File: src/rtl/uart_rx_frontend.sv
// UART receiver front end: 2-flop synchronizer, 8-bit LSB-first deframer and a small byte FIFO.
// Optional even-parity bit check is enabled by defining UART_RX_PARITY_EN.
module uart_rx_frontend #(
   parameter int unsigned CLKS_PER_BIT = 868,
   parameter int unsigned FIFO_DEPTH   = 4
) (
   input  logic       clk_100p0,
   input  logic       rst_n,
   input  logic       rx_pin,
   output logic [7:0] m_data,
   output logic       m_valid,
   input  logic       m_ready,
   output logic       frame_err,
   output logic       overrun,
   output logic       parity_err
);

   localparam int unsigned CW = $clog2(CLKS_PER_BIT);
   localparam int unsigned PW = $clog2(FIFO_DEPTH);
   localparam logic [CW-1:0] FullM1 = CW'(CLKS_PER_BIT - 1);
   localparam logic [CW-1:0] HalfM1 = CW'(CLKS_PER_BIT / 2 - 1);
   localparam logic [PW:0]   Depth  = (PW+1)'(FIFO_DEPTH);

   typedef enum logic [2:0] {
      StIdle    = 3'd0,
      StStart   = 3'd1,
      StData    = 3'd2,
`ifdef UART_RX_PARITY_EN
      StParity  = 3'd3,
`endif
      StStop    = 3'd4,
      StRecover = 3'd5
   } state_e;

   state_e        state_q, state_d;
   logic          sync1_q, sync2_q, rx;
   logic [CW-1:0] cnt_q;
   logic [2:0]    bit_q;
   logic [7:0]    shift_q;
   logic          par_bad_q;
   logic          tick, half_tick;
   logic          push, frame_set, parity_set;

   logic [7:0]    mem_q [FIFO_DEPTH];
   logic [PW-1:0] wr_ptr_q, rd_ptr_q;
   logic [PW:0]   count_q;
   logic          full, pop, wr_en;
   logic          frame_err_q, overrun_q;

   always_ff @(posedge clk_100p0 or negedge rst_n) begin
      if (!rst_n) begin
         sync1_q <= 1'b1;
         sync2_q <= 1'b1;
      end else begin
         sync1_q <= rx_pin;
         sync2_q <= sync1_q;
      end
   end

   assign rx        = sync2_q;
   assign tick      = (cnt_q == FullM1);
   assign half_tick = (cnt_q == HalfM1);

   always_ff @(posedge clk_100p0 or negedge rst_n) begin
      if (!rst_n) state_q <= StIdle;
      else        state_q <= state_d;
   end

   always_comb begin
      state_d = state_q;
      case (state_q)
         StIdle:    if (!rx) state_d = StStart;
         StStart:   if (half_tick) state_d = rx ? StIdle : StData;
`ifdef UART_RX_PARITY_EN
         StData:    if (tick && bit_q == 3'd7) state_d = StParity;
         StParity:  if (tick) state_d = StStop;
`else
         StData:    if (tick && bit_q == 3'd7) state_d = StStop;
`endif
         StStop:    if (tick) state_d = rx ? StIdle : StRecover;
         StRecover: if (rx && tick) state_d = StIdle;
         default:   state_d = StIdle;
      endcase
   end

   always_comb begin
      push       = (state_q == StStop) && tick && rx && !par_bad_q;
      frame_set  = (state_q == StStop) && tick && !rx;
      parity_set = 1'b0;
`ifdef UART_RX_PARITY_EN
      parity_set = (state_q == StParity) && tick && (^{rx, shift_q});
`endif
   end

   // Bit timer reloads at every sample point; in RECOVER it restarts on any low cycle.
   always_ff @(posedge clk_100p0 or negedge rst_n) begin
      if (!rst_n) begin
         cnt_q     <= '0;
         bit_q     <= '0;
         shift_q   <= '0;
         par_bad_q <= 1'b0;
      end else begin
         case (state_q)
            StIdle: begin
               cnt_q     <= '0;
               bit_q     <= '0;
               par_bad_q <= 1'b0;
            end
            StStart: cnt_q <= half_tick ? '0 : cnt_q + 1'b1;
            StData: begin
               if (tick) begin
                  cnt_q   <= '0;
                  shift_q <= {rx, shift_q[7:1]};
                  bit_q   <= bit_q + 3'd1;
               end else begin
                  cnt_q <= cnt_q + 1'b1;
               end
            end
`ifdef UART_RX_PARITY_EN
            StParity: begin
               cnt_q <= tick ? '0 : cnt_q + 1'b1;
               if (tick) par_bad_q <= parity_set;
            end
`endif
            StStop:    cnt_q <= tick ? '0 : cnt_q + 1'b1;
            StRecover: cnt_q <= (!rx || tick) ? '0 : cnt_q + 1'b1;
            default:   cnt_q <= '0;
         endcase
      end
   end

   assign full    = (count_q == Depth);
   assign m_valid = (count_q != '0);
   assign pop     = m_valid && m_ready;
   assign wr_en   = push && (!full || pop);
   assign m_data  = mem_q[rd_ptr_q];

   always_ff @(posedge clk_100p0 or negedge rst_n) begin
      if (!rst_n) begin
         for (int i = 0; i < FIFO_DEPTH; i++) mem_q[i] <= '0;
         wr_ptr_q    <= '0;
         rd_ptr_q    <= '0;
         count_q     <= '0;
         frame_err_q <= 1'b0;
         overrun_q   <= 1'b0;
      end else begin
         if (wr_en) begin
            mem_q[wr_ptr_q] <= shift_q;
            wr_ptr_q        <= wr_ptr_q + 1'b1;
         end
         if (pop) rd_ptr_q <= rd_ptr_q + 1'b1;
         if (wr_en && !pop)      count_q <= count_q + 1'b1;
         else if (!wr_en && pop) count_q <= count_q - 1'b1;
         frame_err_q <= frame_set;
         overrun_q   <= push && full && !pop;
      end
   end

   assign frame_err = frame_err_q;
   assign overrun   = overrun_q;

`ifdef UART_RX_PARITY_EN
   logic parity_err_q;
   always_ff @(posedge clk_100p0 or negedge rst_n) begin
      if (!rst_n) parity_err_q <= 1'b0;
      else        parity_err_q <= parity_set;
   end
   assign parity_err = parity_err_q;
`else
   assign parity_err = 1'b0;
`endif

endmodule

File: config.mk
export PLATFORM = ihp-sg13g2
export DESIGN_NAME = uart_rx_frontend
export DESIGN_NICKNAME = d
export VERILOG_FILES = /design/src/rtl/uart_rx_frontend.sv
export SDC_FILE = /design/constraint.sdc
export NUM_CORES = 1
export LEC_CHECK = 0
export BUFFER_PORTS_ARGS = -buffer_cell sg13g2_buf_2
export CORE_MARGIN = 35
export CORE_UTILIZATION = 50
export CTS_CLUSTER_DIAMETER = 40
export DETAILED_ROUTE_END_ITERATION = 6
export MAX_ROUTING_LAYER = Metal4
export PLACE_DENSITY = 0.7
export SLEW_MARGIN = 40
export SYNTH_ARGS = -nofsm -noshare
export SYNTH_HDL_FRONTEND = slang
export SYNTH_SLANG_ARGS = --single-unit
File: constraint.sdc
create_clock -name clk_100p0 -period 2 [get_ports clk_100p0]
set_clock_uncertainty 0.2 [all_clocks]
set_input_delay 0.3 -clock clk_100p0 [delete_from_list [all_inputs] [get_ports clk_100p0]]
set_output_delay 0.3 -clock clk_100p0 [all_outputs]
set_load 0.02 [all_outputs]
# Yosys cells after proc, flatten, opt, wreduce, memory -nomap -nowiden
# Cells that the tools add are included.
# word_totals
reg_bits	67
wordCells	88
inputBits	4
output_inout_bits	12
# op_classes
muxes	22
n_eq_ne	14
reduce_logical	26
magnitude_cmp	3
bitwise	2
n_addsub	6
# op_table
op	n
$bwmux W32	1
$mux W10	3
$pmux W10 S3	1
$mux W3	9
$mux W8	3
$bmux W8 S2	1
$demux W8 S2	1
$pmux W3 S5	1
$eq A3 B3 Y1 const B	4
$logic_and A1 B1 Y1	12
$ne A2 B2 Y1 const B	6
$add A10 B1 Y10 const B	1
$eq A10 B10 Y1 const B	1
$eq A10 B9 Y1 const B	1
$add A3 B1 Y3 const B	2
$ge A3 B3 Y1 const B	2
$not A2 Y3	2
$pmux W3 S2	1
$reduce_and A5 Y1	1
$add A2 B1 Y2 const B	2
$logic_not A1 Y1	4
$reduce_and A2 Y1	2
$reduce_bool A2 Y1	2
$eq A3 B1 Y1 const B	1
other kinds (8)	9

# Depth between registers and ports, before layout
# Gate-level depths: netlist of the first run.
# logic_depth
ltp_word	8
ltp_mapped	6
mapped_depth_nobuf	5

# Least setup slack after synthesis of the first run
# Ideal clock, no wire load.
# synth_path
path_kind	reg2reg
startpoint	register cnt_q[1]
endpoint	register mem_q[23] (netlist bit)
slack_ns	0.275
stages_incl_launch_ff	6
t_arrival_ns	1.403
path_cell_list	dfrbpq_1 nand4_1 nor4_2 nand4_1 nor3_2 mux2_1
# synth_via
elab_chain_len	4
# synth_lines
element	line	text
from (decl)	37	logic [CW-1:0] cnt_q;
from (signal assigned)	109	StStart: cnt_q <= half_tick ? '0 : cnt_q + 1'b1;
from (signal assigned)	116	cnt_q <= cnt_q + 1'b1;
from (signal assigned)	125	StStop: cnt_q <= tick ? '0 : cnt_q + 1'b1;
$eq A10 B10 Y1	61	assign tick = (cnt_q == FullM1);
$logic_and A1 B1 Y1 (2 in a row)	87	push = (state_q == StStop) && tick && rx && !par_bad_q;
$logic_and A1 B1 Y1	135	assign wr_en = push && (!full || pop);
to (signal, indexed assignment)	148	mem_q[wr_ptr_q] <= shift_q;
to (decl)	44	logic [7:0] mem_q [FIFO_DEPTH];
# Every way passes these cells.
# A chain may end at the register's enable or synchronous reset.

# Final worst setup path of the first run
# layout_path
startpoint	register state_q[2]
endpoint	register mem_q[1] (netlist bit)
# layout_via
elab_chain_len	4
# layout_lines
element	line	text
from (decl)	35	state_e state_q, state_d;
from (signal assigned)	65	if (!rst_n) state_q <= StIdle;
from (signal assigned)	66	else state_q <= state_d;
$eq A3 B3 Y1	87	
$logic_and A1 B1 Y1 (2 in a row)	87	
$logic_and A1 B1 Y1	135	
# Every way passes these cells.

==> run_results.csv, run 1 <==
group,metric,value,unit
outcome,outcome,"complete, but fails checks",
outcome,violations,"fanout limit",
setup_path,worstReg2RegEnd,"mem_q[1]$_DFFE_PN0P_",
floorplan,io_pins,16,
grt,antenna_found_initial,0,
route,drtPass1Iterations,4,
placed_design,portBuffers,14,
grt,track_usage,5.27,%
route,vias,2082,
cts,cts_tree,"done",
finish,synthToLayoutAreaGrowth,12.8,%
logic_synthesis,synth_most_common_cell,"dfrbpq_1",
route,drt_iter0_markers,87,
cts,clock-sinks,67,
logic_synthesis,ys_types,28,
timing,maxSlewViolCount,0,
timing,finalCriticalPeriod,1.88,ns
finish,n_antenna_cell,0,
cts,path_clk_slew,0.03,ns
setup_path,critPathKind,"register to register",
route,drc,0,
grt,grt_max_degree,17,
setup_path,end_kind,"register",
timing,clock.fmax,533,MHz
timing,finalCritPeriodShare,93.8,%
power,peakVddDrop,4.59,mV
logic_synthesis,synth_xor_area_share,3.28,%
cts,cts-resized-gates,0,
route,ant_nets,0,
route,metal3_length,3720,um
timing,grt_setup_unrepaired,"no",
floorplan,die-area,31400,sq um
power,p_sw_share,15.9,%
power,clkPwrFrac,31.8,%
timing,finalHoldViolCount,0,
logic_synthesis,synth-simple-area-share,15.5,%
logic_synthesis,synthCells,266,
logic_synthesis,synth_compound_area_share,3.63,%
floorplan,coreArea,10900,sq um
cts,postCtsSetupBuffers,0,
setup_path,slowest_delay,0.49,ns
power,p_per_area,482,nW/um^2
logic_synthesis,synthesis.area,5750,sq um
logic_synthesis,synth_seq_area_share,57.1,%
setup_path,r2r_slack,0.12,ns
placed_design,place.gp.congestion,0.584,
setup_path,rr_worst_depth,5,
setup_path,cp-start-kind,"register",
timing,finalSetupViolations,0,
setup_path,cp_max_fo,8,
logic_synthesis,synth_fp_nets,270,
floorplan,row_count,27,
floorplan,num_tap_cells,0,
finish,nets,317,
setup_path,cp.arrival,1.88,ns
logic_synthesis,yosys-top-cells-area,"dfrbpq_1, mux2_1, mux4_1",
floorplan,dieWidth,177,um
setup_path,critPathCapture,"mem_q[1]$_DFFE_PN0P_",
power,p_int,2.63,mW
route,wl_per_cell,26.1,um
setup_path,crit_chain,"nand2b_1 > nor2_1 > and4_1 > nand3_1 > mux2_1",
min_path,min_path_type,"register to register",
grt,grt_pass1_vias,2174,
setup_path,cp-startpoint,"state_q[2]$_DFFE_PN0P_",
logic_synthesis,synthMuxAreaShare,18.6,%
route,via_per_inst,6.43,
floorplan,initial_core_util,52.6,%
grt,overflow,0,
cts,cts_root_buf,"buf_4",
setup_path,cp_slowest_cell,"nand3_1",
timing,worstMarginPinSlew,0.582,ns
logic_synthesis,synth_comb_area_leader,"multiplexers",
cts,clk_latency,0.33,ns
logic_synthesis,synth_warnings,1,
cts,cts-htree-levels,4,
floorplan,die_h,177,um
logic_synthesis,syn_avg_cell_area,21.6,sq um
finish,fillers,514,
min_path,holdCritStartpoint,"rd_ptr_q[1]$_DFFE_PN0P_",
logic_synthesis,synth_ff_type,"dfrbpq_1",
timing,slew_headroom,76.8,%
power,p_leak,323,nW
flow_run,maxCapViolCount,0,
power,seq_power_share,61.6,%
finish,drive_gt1_share,11.7,%
logic_synthesis,ys_seq_elements,67,
placed_design,pre_cts_ws,0.132,ns
cts,clk_path_buf_depth,2,
placed_design,hpwlAfterDp,6200,um
setup_path,r2r_start,"state_q[2]$_DFFE_PN0P_",
logic_synthesis,netlist.area_leader.share,57.1,%
timing,hold-worst-slack,0.0806,ns
timing,final.setup.worst_slack,0.124,ns
timing,drv_fanout,1,
route,wirelength,8450,um
grt,grt_pass1_wl,13700,um
power,power,3.12,mW
power,power_switching,0.495,mW
route,dr_wl_metal4,121,um
cts,numCtsBuffers,17,
power,power_frac_comb,6.6,%
route,wl_metal2,4610,um
timing,tns,0,ns
logic_synthesis,ys_top_cells_by_count,"dfrbpq_1, mux2_1, nor2_1",
setup_path,cp.required,2.01,ns
logic_synthesis,synth_top_area_cell,"dfrbpq_1",
==> power groups by stage <==
stage          sequential, mW  clock (mW)  combinational, mW
3_3_place_gp             1.94           0              0.203
5_1_grt                  1.93        1.07              0.223
2_1_floorplan            1.93           0              0.164
3_5_place_dp             1.94           0              0.205
6_report                 1.92       0.993              0.208
4_1_cts                  1.92        1.02              0.209
==> per-layer routing <==
layer,track usage [%],vias up,part of all wire [%]
Metal2,9.23,936,55
Metal5,-,-,0
Metal4,0,0,1.4
Metal3,6.30,33,44
Metal1,-,1113,-
==> layout make-up <==
type                       instances  area [sq um]  share of cell area, %
clock inverter                    13          70.8                   1.09
tie                                1          7.26                  0.112
multi-input combinational        182          2360                   36.4
clock buffer                      17           392                   6.05
inverter                           8          43.5                  0.672
sequential                        67          3280                   50.6
timing repair buffer              36           328                   5.07
==> per-stage QoR <==
| step | cells | utilization (%) | area, sq um |
|---|---|---|---|
| floorplan | 266 | - | 5750 |
| global placement | 290 | 54.5 | 5950 |
| detailed placement | 290 | 54.5 | 5950 |
| CTS | 324 | 59.3 | 6480 |
| global route | 324 | 59.3 | 6480 |
| finish | 324 | 59.3 | 6480 |
==> cell families (layout without fill, tap and decap cells) <==
logic type                after synthesis  in the layout
and+or+nand+nor                        97             97
DFF                                    67             67
muxes                                  50             50
AOI/OAI and AO/OA                      22             22
buffers and inverters                  16             74
xor gates and xnor gates               13             13
other                                   1              1
==> worst max-delay path, delay by kind of cell (launching register included) <==
family | cells | cell delay [ns]
mux | 1 | 0.24
simple gates | 4 | 1.08
flops | 1 | 0.23
==> cell usage in the layout (no fill, tap or decap), drive strengths merged, types with 4 or more instances in the layout <==
master        n
dlygate4sd3   4
or2           4
o21ai        11
nand2        14
xnor2         9
mux4          8
buf          49
nand4        10
xor2          4
mux2         42
dfrbpq       67
nor2         27
nor2b         8
a21oi         8
inv          21
nor4          5
nand3         5
nor3         11
nand2b        6
==> repair_timing <==
| action | 4_1_cts | 5_1_grt |
|---|---|---|
| setup endpoints to repair | 0 | 2 |
| hold buffers | 4 | 0 |
| hold endpoints to repair | 7 | 0 |
==> worst min-delay path by stage <==
stage | endpoint | slack [ns] | cells after the start
final | rd_ptr_q[1]$_DFFE_PN0P_ | 0.08 | 1
after detailed placement | rx$_DFF_PN1_ | -0.01 | 0
after floorplan | rx$_DFF_PN1_ | -0.02 | 0
after global routing | rd_ptr_q[1]$_DFFE_PN0P_ | 0.09 | 1
after CTS | rd_ptr_q[1]$_DFFE_PN0P_ | 0.08 | 1
after global placement | rx$_DFF_PN1_ | -0.01 | 0
==> state kept, by name, indices dropped and copies added, names as in the netlist <==
name       flops
frame_err      1
rx             1
mem_q         32
cnt_q         10
overrun        1
wr_ptr_q       2
rd_ptr_q       2
shift_q        8
bit_q          3
state_q        3
count_q        3
sync1_q        1
Note: power is estimated with default switching activity, not from simulation.
==> run 2, diff against run 1 <==
==> constraint.sdc (replaced) <==
create_clock -name clk_100p0 -period 2 [get_ports clk_100p0]
set_clock_uncertainty 0.2 [all_clocks]
set_input_delay 0.4 -clock clk_100p0 [delete_from_list [all_inputs] [get_ports clk_100p0]]
set_output_delay 0.4 -clock clk_100p0 [all_outputs]
set_load 0.02 [all_outputs]
==> run_results.csv, run 2 (synthesized netlist as in run 1, its figures left out) <==
group,metric,value,unit
cts,ctsHoldBuffers,1,
timing,slew_headroom,79.0,%
floorplan,die-area,31400,sq um
route,wirelength,8770,um
cts,clk_latency,0.33,ns
route,top_layer,"Metal4",
grt,grt_pass1_vias,2237,
cts,cts-resized-gates,0,
cts,postCtsSetupBuffers,0,
power,p_per_area,483,nW/um^2
timing,tns,0,ns
setup_path,rr_worst_depth,5,
cts,clock-sinks,67,
route,via_per_inst,6.39,
finish,reg.largest.list,"mem_q: 32 flops, cnt_q: 10 flops, shift_q: 8 flops",
timing,finalSetupViolations,0,
finish,largest-register,"mem_q",
cts,cts-htree-levels,4,
placed_design,hpwlAfterDp,6290,um
timing,finalHoldViolCount,1,
route,drtPass1Iterations,4,
cts,cts_tree,"done",
placed_design,pre_cts_ws,0.162,ns
floorplan,row_count,27,
power,peakVddDrop,3.12,mV
route,drt_iter0_markers,91,
finish,final_cell_mix,"dfrbpq_1, mux2_1, nor2_1",
grt,antenna_found_initial,0,
grt,grt_max_degree,17,
timing,worstMarginPinSlew,0.525,ns
floorplan,dieWidth,177,um
floorplan,io_pins,16,
floorplan,num_tap_cells,0,
finish,synthToLayoutAreaGrowth,12.9,%
route,wl_per_cell,26.7,um
finish,n_antenna_cell,0,
route,wl_metal2,4690,um
finish,final_common_cell,"dfrbpq_1",
route,metal3_length,3930,um
timing,hold-worst-slack,-0.00108,ns
power,p_leak,313,nW
grt,track_usage,5.51,%
timing,finalCritPeriodShare,91.5,%
cts,cts_root_buf,"buf_4",
finish,nets,322,
timing,clock.fmax,546,MHz
grt,overflow,0,
setup_path,cp.arrival,1.84,ns
setup_path,cp-start-kind,"register",
flow_run,maxCapViolCount,0,
cts,numCtsBuffers,17,
route,drc,0,
finish,fillers,558,
finish,largest_reg_flops,32,
timing,maxSlewViolCount,0,
route,dr_wl_metal4,148,um
grt,grt_pass1_wl,14200,um
timing,final.setup.worst_slack,0.170,ns
timing,drv_fanout,1,
outcome,violations,"hold timing, fanout limit",
floorplan,coreArea,10900,sq um
timing,finalCriticalPeriod,1.83,ns
setup_path,critPathKind,"register to register",
route,ant_nets,0,
cts,path_clk_slew,0.03,ns
floorplan,die_h,177,um
setup_path,end_kind,"register",
min_path,min_path_type,"register to register",
setup_path,cp_max_fo,8,
timing,grt_setup_unrepaired,"no",
floorplan,initial_core_util,52.6,%
min_path,holdPathStages,0,
setup_path,cp.required,2.01,ns
route,vias,2103,
finish,drive_gt1_share,11.2,%
placed_design,place.gp.congestion,0.583,
outcome,outcome,"complete, but fails checks",
cts,clk_path_buf_depth,2,
placed_design,portBuffers,14,
-- run 2: cell count changes in the layout (fill, tap and decap cells not counted) --
cell | previous run | this run
buf_1 | 15 | 24
dlygate4sd3_1 | 4 | 1
buf_2 | 17 | 16
-- run 2: where the power goes --
part	switching, mW	internal [mW]
Sequential	0.0377	1.88
Clock	0.381	0.621
Combinational	0.0893	0.127
Total	0.509	2.63
-- run 2: stage by stage --
step	instances	cell area [sq um]	util (%)	hold WS (ns)	power, mW
after floorplan	266	5750	-	-0.0164	2.09
after global placement	298	6010	55.0	-0.0130	2.15
after detailed placement	298	6010	55.0	-0.00604	2.15
after CTS	329	6490	59.4	0.00295	3.16
after global routing	329	6490	59.4	0.00813	3.24
final	329	6490	59.4	-0.00108	3.14
-- run 2: final cells by class --
cell class                 count  area [sq um]  share of cell area [%]
multi-input combinational    182          2360                    36.3
clock inverter                13          70.8                    1.09
timing repair buffer          41           336                    5.17
inverter                       8          43.5                   0.671
clock buffer                  17           392                    6.04
tie                            1          7.26                   0.112
sequential                    67          3280                    50.6
-- run 2: per-layer routing --
layer / GRT usage (%) / up-vias
Metal2: 9.71 / 953
Metal3: 6.54 / 26
Metal5: - / -
Metal4: 0 / 0
Metal1: - / 1124
-- run 2: worst paths after layout --
path	startpoint	slack, ns	endpoint
hold reg to reg	sync1_q$_DFF_PN1_	-0.001	rx$_DFF_PN1_
setup / recovery	cnt_q[1]$_DFF_PN0_	0.17	mem_q[7]$_DFFE_PN0P_
setup reg to reg	cnt_q[1]$_DFF_PN0_	0.17	mem_q[7]$_DFFE_PN0P_
hold / removal	sync1_q$_DFF_PN1_	-0.001	rx$_DFF_PN1_
min in group asynchronous	rst_n	0.06	cnt_q[6]$_DFF_PN0_
max in group asynchronous	rst_n	1.02	bit_q[0]$_DFFE_PN0P_
-- run 2: worst max-delay path, cell delays in order (launching register included) --
cell      delay (ns)
dfrbpq_1        0.24
nand4_1         0.18
nor4_2          0.18
and4_1          0.23
nand3_1         0.45
mux2_1          0.24
==> run 3, diff against run 2 <==
- SETUP_SLACK_MARGIN: unset -> 0.3
==> run_results.csv, run 3 (synthesized netlist as in run 1, its figures left out) <==
group,metric,value,unit
finish,n_antenna_cell,0,
floorplan,coreArea,10900,sq um
timing,drv_fanout,1,
timing,finalSetupViolations,0,
timing,finalCriticalPeriod,1.61,ns
route,drt_iter0_markers,98,
cts,clk_path_buf_depth,2,
finish,synthToLayoutAreaGrowth,14.5,%
setup_path,cp_num_cells,5,
finish,fillers,536,
grt,track_usage,5.53,%
power,p_leak,314,nW
finish,final_cell_mix,"dfrbpq_1, mux2_1, nor2_1",
setup_path,critPathCapture,"mem_q[9]$_DFFE_PN0P_",
setup_path,rr_worst_depth,5,
grt,overflow,0,
route,drc,0,
route,vias,2138,
setup_path,critPathBufInv,0,
timing,clock.fmax,621,MHz
floorplan,initial_core_util,52.6,%
finish,nets,324,
placed_design,portBuffers,14,
min_path,min_path_type,"register to register",
setup_path,worstReg2RegEnd,"mem_q[9]$_DFFE_PN0P_",
setup_path,r2r_slack,0.39,ns
finish,reg.largest.list,"mem_q: 32 flops, cnt_q: 10 flops, shift_q: 8 flops",
floorplan,row_count,27,
route,via_per_inst,6.42,
setup_path,cp_top_family,"simple AND/OR/NAND/NOR gates",
flow_run,maxCapViolCount,0,
cts,clk_latency,0.33,ns
floorplan,num_tap_cells,0,
power,power,3.16,mW
cts,clock-sinks,67,
timing,slew_headroom,89.6,%
setup_path,cp-start-kind,"register",
floorplan,die-area,31400,sq um
min_path,holdCritStartpoint,"rd_ptr_q[1]$_DFFE_PN0P_",
grt,grt_pass1_wl,14400,um
setup_path,cp_slowest_cell,"and3_2",
grt,antenna_found_initial,0,
cts,path_clk_slew,0.04,ns
timing,worstMarginPinSlew,0.262,ns
route,drtPass1Iterations,4,
timing,maxSlewViolCount,0,
cts,cts_tree,"done",
placed_design,place.gp.congestion,0.585,
floorplan,die_h,177,um
finish,largest_reg_flops,32,
timing,finalHoldViolCount,0,
floorplan,dieWidth,177,um
placed_design,hpwlAfterDp,6280,um
route,wl_per_cell,26.6,um
floorplan,io_pins,16,
setup_path,r2r_start,"state_q[1]$_DFFE_PN0P_",
route,ant_nets,0,
timing,grt_setup_unrepaired,"no",
cts,numCtsBuffers,17,
power,peakVddDrop,5.46,mV
finish,largest-register,"mem_q",
cts,cts_root_buf,"buf_4",
power,p_per_area,479,nW/um^2
finish,drive_gt1_share,14.7,%
outcome,outcome,"complete, but fails checks",
setup_path,critPathKind,"register to register",
cts,cts-htree-levels,4,
route,wirelength,8860,um
setup_path,slowest_delay,0.28,ns
timing,tns,0,ns
setup_path,end_kind,"register",
setup_path,cp.arrival,1.62,ns
setup_path,cp-startpoint,"state_q[1]$_DFFE_PN0P_",
grt,grt_max_degree,17,
setup_path,crit_chain,"nand2b_1 > nor2_1 > and4_1 > and3_2 > mux2_1",
timing,finalCritPeriodShare,80.6,%
setup_path,cp.required,2.01,ns
setup_path,cp_max_fo,8,
outcome,violations,"fanout limit",
finish,final_common_cell,"dfrbpq_1",
grt,grt_pass1_vias,2281,
## run 3: cell count changes in the layout (fill, tap and decap cells not counted), sizes merged
cell	change
buf	+3
dlygate4sd3	+1
## run 3: how the worst min path moves through the flow
stage / cells after the start / endpoint / slack (ns)
2_1_floorplan: 0 / rx$_DFF_PN1_ / -0.02
3_3_place_gp: 0 / rx$_DFF_PN1_ / -0.02
3_5_place_dp: 0 / rx$_DFF_PN1_ / -0.01
4_1_cts: 1 / rd_ptr_q[1]$_DFFE_PN0P_ / 0.08
5_1_grt: 1 / cnt_q[4]$_DFF_PN0_ / 0.10
6_report: 1 / rd_ptr_q[1]$_DFFE_PN0P_ / 0.08
## run 3: worst register-to-register path: stages, from the launching register on
cell and delay (ns):
dfrbpq_1 0.22, nand2b_1 0.19, nor2_1 0.17, and4_1 0.23, and3_2 0.28, mux2_1 0.20
## run 3: where the power goes
| group | switching (mW) | internal, mW | total [mW] |
|---|---|---|---|
| clock | 0.385 | 0.632 | 1.02 |
| combinational | 0.0796 | 0.129 | 0.209 |
| sequential | 0.0453 | 1.88 | 1.93 |
## run 3: layout make-up
type	instances	area [sq um]	area share (%)
clock buffers	19	406	6.17
clock inverters	13	70.8	1.07
inverters	8	43.5	0.662
multi-input cells	182	2360	35.9
flip-flops and latches	67	3290	50.0
tie cells	1	7.26	0.110
repair buffers	43	401	6.09
## run 3: per-layer routing
metal   routed length, um  part of all wire, %  track usage, %  vias up
Metal1                  -                    -               -     1132
Metal4                 86                 0.97               0        0
Metal2               4970                   56            10.2      987
Metal3               3810                   43            6.19       19
Metal5                  0                    0               -        -
## run 3: metrics by stage
step	cells	utilization [%]	instance area (sq um)	hold WS, ns	setup WS (ns)
global route	333	60.3	6580	0.104	0.295
CTS	328	59.7	6520	0.0830	0.333
floorplan	266	-	5750	-0.0164	0.299
finish	333	60.3	6580	0.0780	0.389
global placement	293	54.7	5980	-0.0151	0.258
detailed placement	293	54.7	5980	-0.0126	0.198
## run 3: repair_timing
| item | 4_1_cts | 5_1_grt |
|---|---|---|
| hold buffers | 2 | 0 |
| setup buffers | 1 | 5 |
| hold endpoints to repair | 2 | 0 |
| setup endpoints to repair | 24 | 21 |
| gates resized for setup | 6 | 4 |
| pin swaps | 1 | 0 |
| gates cloned | 0 | 0 |
